<file path="src/rtl/ib_lut_loader.sv">
// ib_lut_loader
//   Loader and lookup front-end for a single-port, asynchronous-read IB LUT
//   memory bank.
//
//   After load_start_i, the loader accepts PAGE_NUM entries over a valid/ready
//   channel and writes them to ascending addresses. While loading, it owns the
//   bank's address and write-enable lines. Once the last entry is written, it
//   serves registered lookups with a latency of one cycle. Lookups that arrive
//   while no complete table is present are dropped.
//
//   Parameters
//     QUAN_SIZE      LUT entry width
//     PAGE_NUM       number of LUT entries (2 .. 2**ADDR_BITWIDTH)
//     ADDR_BITWIDTH  bank address width
//
//   Ports
//     sys_clk, sys_rst                    clock, synchronous active-high reset
//     load_start_i                        request a (re)load of the whole table
//     load_data_i / load_valid_i          incoming LUT entry, ascending order
//     load_ready_o                        entry accepted this cycle (LOAD state)
//     load_done_o                         one-cycle pulse after the last write
//     lut_ready_o                         table complete, lookups served
//     lookup_addr_i / lookup_valid_i      lookup request
//     lookup_data_o / lookup_valid_o      registered lookup result
//     mem_write_data_o, mem_access_addr_o,
//     mem_we_o                            bank write data, address, write enable
//     mem_read_page_i                     bank asynchronous read data
module ib_lut_loader #(
  parameter int QUAN_SIZE     = 3,
  parameter int PAGE_NUM      = 16,
  parameter int ADDR_BITWIDTH = 4
) (
  input  logic                     sys_clk,
  input  logic                     sys_rst,
  input  logic                     load_start_i,
  input  logic [QUAN_SIZE-1:0]     load_data_i,
  input  logic                     load_valid_i,
  output logic                     load_ready_o,
  output logic                     load_done_o,
  output logic                     lut_ready_o,
  input  logic [ADDR_BITWIDTH-1:0] lookup_addr_i,
  input  logic                     lookup_valid_i,
  output logic [QUAN_SIZE-1:0]     lookup_data_o,
  output logic                     lookup_valid_o,
  output logic [QUAN_SIZE-1:0]     mem_write_data_o,
  output logic [ADDR_BITWIDTH-1:0] mem_access_addr_o,
  output logic                     mem_we_o,
  input  logic [QUAN_SIZE-1:0]     mem_read_page_i
);

  localparam logic [1:0] ST_IDLE  = 2'd0;
  localparam logic [1:0] ST_LOAD  = 2'd1;
  localparam logic [1:0] ST_READY = 2'd2;

  localparam int CNT_W = ADDR_BITWIDTH + 1;
  localparam logic [CNT_W-1:0] LAST_IDX = CNT_W'(PAGE_NUM - 1);
  localparam logic [CNT_W-1:0] CNT_ONE  = CNT_W'(1);

  logic [1:0]           state_p0;
  logic [1:0]           state_nxt;
  logic [CNT_W-1:0]     wr_cnt_p0;
  logic [CNT_W-1:0]     wr_cnt_nxt;
  logic                 in_load;
  logic                 in_ready;
  logic                 wr_fire;
  logic                 wr_last;
  logic                 lookup_hit;
  logic                 done_p1;
  logic                 vld_p1;
  logic [QUAN_SIZE-1:0] lookup_data_p1;

  assign in_load  = (state_p0 == ST_LOAD);
  assign in_ready = (state_p0 == ST_READY);

  // A restart request takes priority over an entry presented in the same cycle.
  assign wr_fire    = in_load & load_valid_i & ~load_start_i;
  assign wr_last    = wr_fire & (wr_cnt_p0 == LAST_IDX);
  assign lookup_hit = lookup_valid_i & in_ready;

  // Stage 0: combinational bank control, valid in the same cycle as the request
  assign load_ready_o      = in_load;
  assign lut_ready_o       = in_ready;
  assign mem_we_o          = wr_fire;
  assign mem_write_data_o  = load_data_i;
  assign mem_access_addr_o = in_load ? wr_cnt_p0[ADDR_BITWIDTH-1:0] : lookup_addr_i;

  always_comb begin
    state_nxt  = state_p0;
    wr_cnt_nxt = wr_cnt_p0;
    case (state_p0)
      ST_IDLE: begin
        if (load_start_i) begin
          state_nxt  = ST_LOAD;
          wr_cnt_nxt = '0;
        end
      end
      ST_LOAD: begin
        if (load_start_i) begin
          wr_cnt_nxt = '0;
        end else if (wr_last) begin
          state_nxt = ST_READY;
        end else if (wr_fire) begin
          wr_cnt_nxt = wr_cnt_p0 + CNT_ONE;
        end
      end
      ST_READY: begin
        if (load_start_i) begin
          state_nxt  = ST_LOAD;
          wr_cnt_nxt = '0;
        end
      end
      default: begin
        state_nxt  = ST_IDLE;
        wr_cnt_nxt = '0;
      end
    endcase
  end

  always_ff @(posedge sys_clk) begin
    if (sys_rst) begin
      state_p0  <= ST_IDLE;
      wr_cnt_p0 <= '0;
    end else begin
      state_p0  <= state_nxt;
      wr_cnt_p0 <= wr_cnt_nxt;
    end
  end

  // Stage 1: registered done pulse and lookup result
  always_ff @(posedge sys_clk) begin
    if (sys_rst) begin
      done_p1        <= 1'b0;
      vld_p1         <= 1'b0;
      lookup_data_p1 <= '0;
    end else begin
      done_p1 <= wr_last;
      vld_p1  <= lookup_hit;
      if (lookup_hit) begin
        lookup_data_p1 <= mem_read_page_i;
      end
    end
  end

  assign load_done_o    = done_p1;
  assign lookup_valid_o = vld_p1;
  assign lookup_data_o  = lookup_data_p1;

endmodule

</file>
<file path="config.mk">
export PLATFORM = asap7
export DESIGN_NAME = ib_lut_loader
export DESIGN_NICKNAME = d
export VERILOG_FILES = /design/src/rtl/ib_lut_loader.sv
export SDC_FILE = /design/constraint.sdc
export NUM_CORES = 1
export LEC_CHECK = 0
export ABC_AREA = 1
export BUFFER_PORTS_ARGS = -buffer_cell BUFx2_ASAP7_75t_R
export CORE_UTILIZATION = 50
export CORNER = TC
export CTS_BUF_LIST = BUFx8_ASAP7_75t_R BUFx16f_ASAP7_75t_R
export DETAILED_ROUTE_END_ITERATION = 7
export GPL_TIMING_DRIVEN = 0
export PLACE_DENSITY_LB_ADDON = 0.2
export SLEW_MARGIN = 30
export SYNTH_ARGS = -nofsm -noshare
export SYNTH_HDL_FRONTEND = slang
export SYNTH_SLANG_ARGS = --single-unit
</file>
<file path="constraint.sdc">
# times in ps, capacitances in fF
create_clock -name sys_clk -period 320 [get_ports sys_clk]
set_input_delay 48 -clock sys_clk [delete_from_list [all_inputs] [get_ports sys_clk]]
set_output_delay 48 -clock sys_clk [all_outputs]
set_load 5 [all_outputs]
</file>
==> results of run 1 <==
## worst max-delay path, delay by kind of cell, from the launching register on
| family | cells | cell delay [ps] |
|---|---|---|
| buffers and inverters | 3 | 68 |
| and+or+nand+nor | 1 | 19 |
| AOI/OAI and AO/OA | 1 | 23 |
| DFF | 1 | 74 |
## metrics by stage
step / instances / instance area, µm² / hold WS [ps]
2_1_floorplan: 97 / 11.12 / 50.57
3_3_place_gp: 156 / 13.94 / 69.43
3_5_place_dp: 156 / 13.94 / 69.59
4_1_cts: 159 / 14.46 / 24.11
5_1_grt: 159 / 14.46 / 23.82
6_report: 159 / 14.46 / 24.49
## sequential cells by signal, summed over array words and instances (netlist names)
signal          cells
lookup_data_o       3
load_done_o         1
lookup_valid_o      1
wr_cnt_p0           5
state_p0            2
## cells by family after synthesis
kind of cell	share of synthesized area, %
xor gates and xnor gates	1.442
DFF	31.45
buffers and inverters	10.88
and+or+nand+nor	33.68
AOI/OAI and AO/OA	22.54
## metal layers
layer	track usage, %	wire, µm	vias up
M7	0	0	-
M6	0	0	0
M5	3.383	10	0
M4	2.721	24	14
M3	10.33	84	51
M2	11.84	74	421
M1	-	-	359
## power by group through the flow
stage,registers [mW],logic (mW),clock network (mW)
floorplan,0.0475,0.0144,0
global placement,0.0476,0.0199,0
detailed placement,0.0476,0.0201,0
CTS,0.0465,0.0201,0.0469
global route,0.0465,0.0208,0.0490
finish,0.0465,0.0199,0.0465
## synthesized netlist by cell type
cell type,instances,area (µm²)
AND2x4,1,0.1458
AND3x1,7,0.6124
AO21x1,6,0.5249
AOI21x1,8,0.9331
BUFx2,4,0.2916
DFFHQNx1,12,3.499
INVx1,19,0.8311
INVx4,1,0.08748
NAND2x1,14,1.225
NAND2x2,1,0.1458
NAND3x1,1,0.1604
NOR2x1,8,0.6998
NOR2x2,3,0.4374
NOR3x1,2,0.3208
OA211x2,3,0.3499
OAI21x1,6,0.6998
XNOR2x2,1,0.1604
## cell type report
class	instances	area [µm²]
buffer	4	0.2916
clock buffer	3	0.5249
fill	125	6.853
inverter	20	0.9185
multi-input combinational	61	6.415
sequential	12	3.499
tap	34	0.9914
timing repair buffer	25	1.823
## worst paths after layout
check	startpoint	endpoint	slack (ps)	depth (start not counted)
setup / recovery	state_p0[1]	mem_access_addr_o[2]	45	5
hold / removal	lookup_valid_i	lookup_valid_o	24	2
hold reg to reg	wr_cnt_p0[4]	wr_cnt_p0[4]	75	3
setup reg to reg	state_p0[1]	wr_cnt_p0[0]	56	7
==> flow_summary.yaml, run 1 <==
die:
  fp.dieH_um: 6.716
  io_pins: 30
  rows: 17
  start_util_pct: 52.19
  die-area_um2: 45.10
  core_um2: 21.32
  die_w_um: 6.716
detailed_routing:
  totalWireLength_um: 193
  drc: 0
  viasPerCell: 5.314
  drtAntennaViolNets: 0
  vias: 845
  post_drt_wl_per_cell_um: 1.214
  drtIter0Drc: 1
  first_pass_iters: 2
worst_setup_path:
  worstSetupPathType: "register to output pin"
  cp.arrival_ps: 227
  end_kind: "output pin"
  worstPathMaxFanout: 6
  startpoint_type: "register"
  slowest_stage: "DFFHQNx1"
  max_stage_delay_ps: 74
  path_cells: "INVx4, NOR2x2, INVx1, AO21x1, BUFx2"
  worstPathRequired_ps: 272
grt:
  grt_max_degree: 9
  gr-total-overflow: 0
  grt_pass1_vias: 791
  grtUsageTotal_pct: 5.716
  grt_pass1_wl_um: 318
final_layout:
  post-route-util_pct: 67.85
  layout_common_cells: "29 x BUFx2, 19 x INVx1, 14 x NAND2x1"
  drive_gt1_share_pct: 33.60
  layout.nets: 142
  final_common_cell: "BUFx2"
  area_growth_pct: 30.01
  diodes: 0
yosys:
  syn_area_per_cell_um2: 0.1147
  yosysSeqAreaShare_pct: 31.45
  synthDistinctLibCells: 17
  yosys_warnings: 1
  ys_seq_elements: 12
  syn-num-nets: 112
  syn_inst: 97
  netlist_area_um2: 11.13
place:
  io_buffers: 25
  dpl.hpwl_um: 165
  pre_cts_slack_ps: 52.43
  place_congestion: 0.4844
pwr:
  power.switching_mw: 0.02838
  powerDensity_mw_per_mm2: 7803
  p_leak_nw: 12.40
  p_seq_share_pct: 41.2
  vdd_drop_max_uv: 2871
  finalPower_mw: 0.1129
  p_int_mw: 0.08447
  clkPwrFrac_pct: 41.2
  switching_share_pct: 25.14
  p_comb_share_pct: 17.7
hold_path:
  worstHoldPathType: "input pin to register"
clock_tree:
  path_clk_slew_ps: 12
  clk_latency_ps: 42
  cts_buffers: 3
  cts_root_buf: "BUFx8"
  cts_hold_buffers: 0
  clk_path_buf_depth: 2
  cts_tree: "done"
  postCtsSetupRepairBufs: 0
  h-tree-depth: 1
  cts-resized-gates: 0
  cts_sinks: 12
sta:
  fin_worst_skew_ps: 1.024
  finalSetupViolations: 0
  relSlewSlack_pct: 77.96
  fin_setup_tns_ps: 0
  finalHoldViolCount: 0
  timing.final.ws_setup_ps: 44.88
  drv_slew: 0
  tightest_slew_ps: 70.53
  clock.fmax_mhz: 3635
  rsz0062_at_grt: "false"
  fin_crit_ps: 275.1
  fin_crit_sh_pct: 85.98
job:
  drv_cap: 0
status:
  status: "finished, final reports clean"
Power figures use the tool's default switching activity.
==> inputs of run 2 (changes only) <==
Settings changed: CORE_UTILIZATION 50 to 40.
==> run 2 against run 1 <==
Cell count grew 3.1%. Via count grew 2.1%. Setup slack lost 6.5 ps. Register-to-register slack is essentially flat. Routed wire length grew 7.3%. Worst hold slack lost 0.84 ps. First-iteration DRC count grew to 14 times the previous value. Critical path depth is the same. Core utilization shrank 13 points. Maximum frequency shrank 2.3%. Sequential power is essentially flat.
==> flow_summary.yaml, run 2 (same netlist as run 1, synthesis figures left out) <==
status:
  status: "finished, final reports clean"
worst_setup_path:
  r2r_end: "wr_cnt_p0[4]"
  startpoint_type: "register"
  cp.arrival_ps: 234
  worstSetupPathType: "register to output pin"
  rrSetupSlack_ps: 56
  worstPathRequired_ps: 272
  end_kind: "output pin"
  worstPathMaxFanout: 6
  r2r-start: "state_p0[1]"
  rr_worst_depth: 7
final_layout:
  area_growth_pct: 32.63
  final_common_cell: "BUFx2"
  layout.nets: 142
  largest-register: "wr_cnt_p0"
  drive_gt1_share_pct: 34.13
  stdcell_count: 164
  layout_common_cells: "29 x BUFx2, 19 x INVx1, 14 x NAND2x1"
  largest_reg_flops: 5
  diodes: 0
  fin_area_um2: 14.76
clock_tree:
  h-tree-depth: 1
  cts_buffers: 3
  cts_tree: "done"
  cts-resized-gates: 0
  path_clk_slew_ps: 12
  cts_root_buf: "BUFx8"
  cts_sinks: 12
  postCtsSetupRepairBufs: 0
  clk_latency_ps: 43
  clk_path_buf_depth: 2
  cts_hold_buffers: 0
place:
  place_congestion: 0.4710
  io_buffers: 25
  dpl.hpwl_um: 171.8
  dp_cells: 160
  dpl_cell_area_um2: 14.06
detailed_routing:
  drtAntennaViolNets: 0
  drtIter0Drc: 14
  post_drt_wl_per_cell_um: 1.262
  viasPerCell: 5.262
  vias: 863
  first_pass_iters: 4
  totalWireLength_um: 207
  drc: 0
die:
  rows: 19
  io_pins: 30
  die_w_um: 7.273
  die-area_um2: 52.90
  core_um2: 26.87
  fp.dieH_um: 7.273
  start_util_pct: 41.40
pwr:
  vdd_drop_max_uv: 3108
  powerDensity_mw_per_mm2: 8479
  p_leak_nw: 12.63
grt:
  grt_pass1_vias: 862
  gr-total-overflow: 0
  grtUsageTotal_pct: 5.304
  grt_max_degree: 9
  grt_pass1_wl_um: 347
hold_path:
  min_to: "lookup_valid_o"
  min_from: "lookup_valid_i"
  worstHoldPathType: "input pin to register"
  whs_path_depth: 2
sta:
  rsz0062_at_grt: "false"
  fin_crit_sh_pct: 88.01
  drv_slew: 0
  relSlewSlack_pct: 78.27
  fin_setup_tns_ps: 0
  fin_worst_skew_ps: 1.130
  timing.hold.ws_ps: 23.65
  tightest_slew_ps: 69.54
  fin_crit_ps: 281.6
  clock.fmax_mhz: 3551
  finalSetupViolations: 0
  finalHoldViolCount: 0
job:
  drv_cap: 0
-- run 2: how the worst max path moves through the flow --
stage | cells past startpoint | from | to | slack, ps
2_1_floorplan | 7 | state_p0[1] | wr_cnt_p0[0] | 56
3_3_place_gp | 7 | state_p0[1] | wr_cnt_p0[0] | 50
3_5_place_dp | 7 | state_p0[1] | wr_cnt_p0[0] | 53
4_1_cts | 5 | state_p0[1] | mem_access_addr_o[2] | 38
5_1_grt | 5 | state_p0[1] | mem_access_addr_o[2] | 31
6_report | 5 | state_p0[1] | mem_access_addr_o[2] | 38
-- run 2: per-stage QoR --
| stage | power, mW | util (%) | worst slack, ps |
|---|---|---|---|
| CTS | 0.1257 | 54.91 | 38.19 |
| detailed placement | 0.06776 | 52.31 | 52.56 |
| global placement | 0.06771 | 52.31 | 50.26 |
| floorplan | 0.06184 | - | 55.85 |
| global route | 0.1279 | 54.91 | 31.26 |
| finish | 0.1251 | 54.91 | 38.37 |
-- run 2: worst max-delay path, stage by stage, from the launching register on --
cell	delay, ps
DFFHQNx1	75
INVx4	17
NOR2x2	19
INVx1	27
AO21x1	24
BUFx2	27
-- run 2: area by class of cell --
class | count | area, µm²
sequential | 12 | 3.499
timing repair buffer | 25 | 1.823
buffer | 4 | 0.2916
clock buffer | 4 | 0.6998
inverter | 20 | 0.9185
multi-input combinational | 61 | 6.415
fill | 159 | 12.12
tap | 38 | 1.108
-- run 2: report_power, final --
part | switching (mW) | internal, mW | leakage [nW]
clock network | 0.0165 | 0.0421 | 0.955
registers | 0.00101 | 0.0454 | 2.63
logic | 0.0127 | 0.00726 | 9.04
total | 0.0303 | 0.0948 | 12.6
-- run 2: metal layers --
metal | routed length [µm] | vias to the layer above | part of all wire, % | track usage, %
M1 | - | 360 | - | -
M2 | 72 | 431 | 35 | 10.44
M3 | 91 | 57 | 44 | 9.864
M4 | 30 | 15 | 14 | 3.006
M5 | 12 | 0 | 5.8 | 2.990
M6 | 0 | 0 | 0 | 0
M7 | 0 | - | 0 | 0
==> inputs of run 3 (changes only) <==
Settings changed: MAX_ROUTING_LAYER set to M5.
==> run 3 against run 2 <==
Non-clock buffer count unchanged. Largest power group unchanged. Clock-buffer cell count unchanged. Core utilization unchanged. Critical endpoint unchanged. Sequential share of layout area unchanged. Highest routed layer unchanged. Sequential power about the same. Maximum frequency about the same. Critical path depth unchanged. Clock power about the same. Via count down 1.3%. Clock skew about the same. Sequential cell count unchanged. First-iteration DRC count unchanged. Largest cell class unchanged.
==> flow_summary.yaml, run 3 (same netlist as run 1, synthesis figures left out) <==
final_layout:
  fillers: 159
  drive_gt1_share_pct: 34.13
  final_common_cell: "BUFx2"
  diodes: 0
  seq_area_um2: 3.499
  fin_area_um2: 14.76
  layout_common_cells: "29 x BUFx2, 19 x INVx1, 14 x NAND2x1"
  largest-register: "wr_cnt_p0"
  area_growth_pct: 32.63
  layout.nets: 142
  multi_input_area_um2: 6.415
  largest_reg_flops: 5
  post-route-util_pct: 54.91
sta:
  fin_setup_tns_ps: 0
  fin_crit_ps: 281.9
  rsz0062_at_grt: "false"
  fin_crit_sh_pct: 88.09
  finalSetupViolations: 0
  relSlewSlack_pct: 78.38
  tightest_slew_ps: 69.17
  clock.fmax_mhz: 3547
  finalHoldViolCount: 0
  drv_slew: 0
  fin_worst_skew_ps: 1.089
pwr:
  p_leak_nw: 12.63
  powerDensity_mw_per_mm2: 8478
  vdd_drop_max_uv: 3108
detailed_routing:
  first_pass_iters: 4
  drtIter0Drc: 14
  viasPerCell: 5.195
  totalWireLength_um: 206
  vias: 852
  drc: 0
  drtAntennaViolNets: 0
  post_drt_wl_per_cell_um: 1.256
worst_setup_path:
  path_cells: "INVx4, NOR2x2, INVx1, AO21x1, BUFx2"
  worstPathMaxFanout: 6
  end_kind: "output pin"
  cp.arrival_ps: 234
  max_stage_delay_ps: 75
  startpoint_type: "register"
  slowest_stage: "DFFHQNx1"
  worstSetupPathType: "register to output pin"
  worstPathRequired_ps: 272
die:
  die_w_um: 7.273
  start_util_pct: 41.40
  io_pins: 30
  fp.dieH_um: 7.273
  rows: 19
  die-area_um2: 52.90
  core_um2: 26.87
grt:
  grt_pass1_wl_um: 349
  grt_max_degree: 9
  grt_pass1_vias: 854
  gr-total-overflow: 0
  grtUsageTotal_pct: 6.928
clock_tree:
  postCtsSetupRepairBufs: 0
  cts-resized-gates: 0
  clk_latency_ps: 43
  cts_tree: "done"
  h-tree-depth: 1
  cts_buffers: 3
  path_clk_slew_ps: 12
  cts_hold_buffers: 0
  clk_path_buf_depth: 2
  cts_root_buf: "BUFx8"
  cts_sinks: 12
place:
  dpl.hpwl_um: 171.8
  io_buffers: 25
  place_congestion: 0.5127
  dpl_cell_area_um2: 14.06
status:
  status: "finished, final reports clean"
hold_path:
  worstHoldPathType: "input pin to register"
job:
  drv_cap: 0
## run 3: final cells by class
| cell class | count | share of cell area, % |
|---|---|---|
| repair buffers | 25 | 12.35 |
| multi-input cells | 61 | 43.48 |
| plain buffers | 4 | 1.976 |
| well taps | 38 | 7.510 |
| inverters | 20 | 6.225 |
| flip-flops and latches | 12 | 23.72 |
| clock buffers | 4 | 4.743 |
## run 3: critical path, delay by kind of cell (launching register included)
family / cells / cell delay, ps
DFF: 1 / 75
buffers and inverters: 3 / 71
AOI/OAI and AO/OA: 1 / 24
and+or+nand+nor: 1 / 19
## run 3: where the power goes
part,total (mW),internal (mW),switching [mW]
logic,0.0200,0.00726,0.0127
registers,0.0464,0.0454,0.00102
clock network,0.0587,0.0421,0.0165
## run 3: worst paths after layout
| check | startpoint | to | slack (ps) | cells past startpoint |
|---|---|---|---|---|
| hold reg to reg | lookup_data_o[1] | lookup_data_o[1] | 76 | 2 |
| setup reg to reg | state_p0[1] | wr_cnt_p0[4] | 56 | 7 |
| setup / recovery | state_p0[1] | mem_access_addr_o[2] | 38 | 5 |
| hold / removal | lookup_valid_i | lookup_valid_o | 24 | 2 |
## run 3: routing by layer
metal / share of wire, % / wire length, µm / GRT usage (%)
M2: 38 / 78 / 11.09
M3: 45 / 93 / 10.05
M4: 11 / 23 / 2.275
M5: 5.3 / 11 / 2.741
M6: 0 / 0 / -
M7: 0 / 0 / -
## run 3: metrics by stage
| step | power [mW] | worst slack (ps) | hold slack (ps) | std cells |
|---|---|---|---|---|
| after floorplan | 0.06184 | 55.85 | 50.57 | 97 |
| after global placement | 0.06771 | 50.16 | 69.63 | 160 |
| after detailed placement | 0.06776 | 52.47 | 70.03 | 160 |
| after CTS | 0.1257 | 38.12 | 23.68 | 164 |
| after global routing | 0.1279 | 31.25 | 24.31 | 164 |
| final | 0.1251 | 38.10 | 23.78 | 164 |
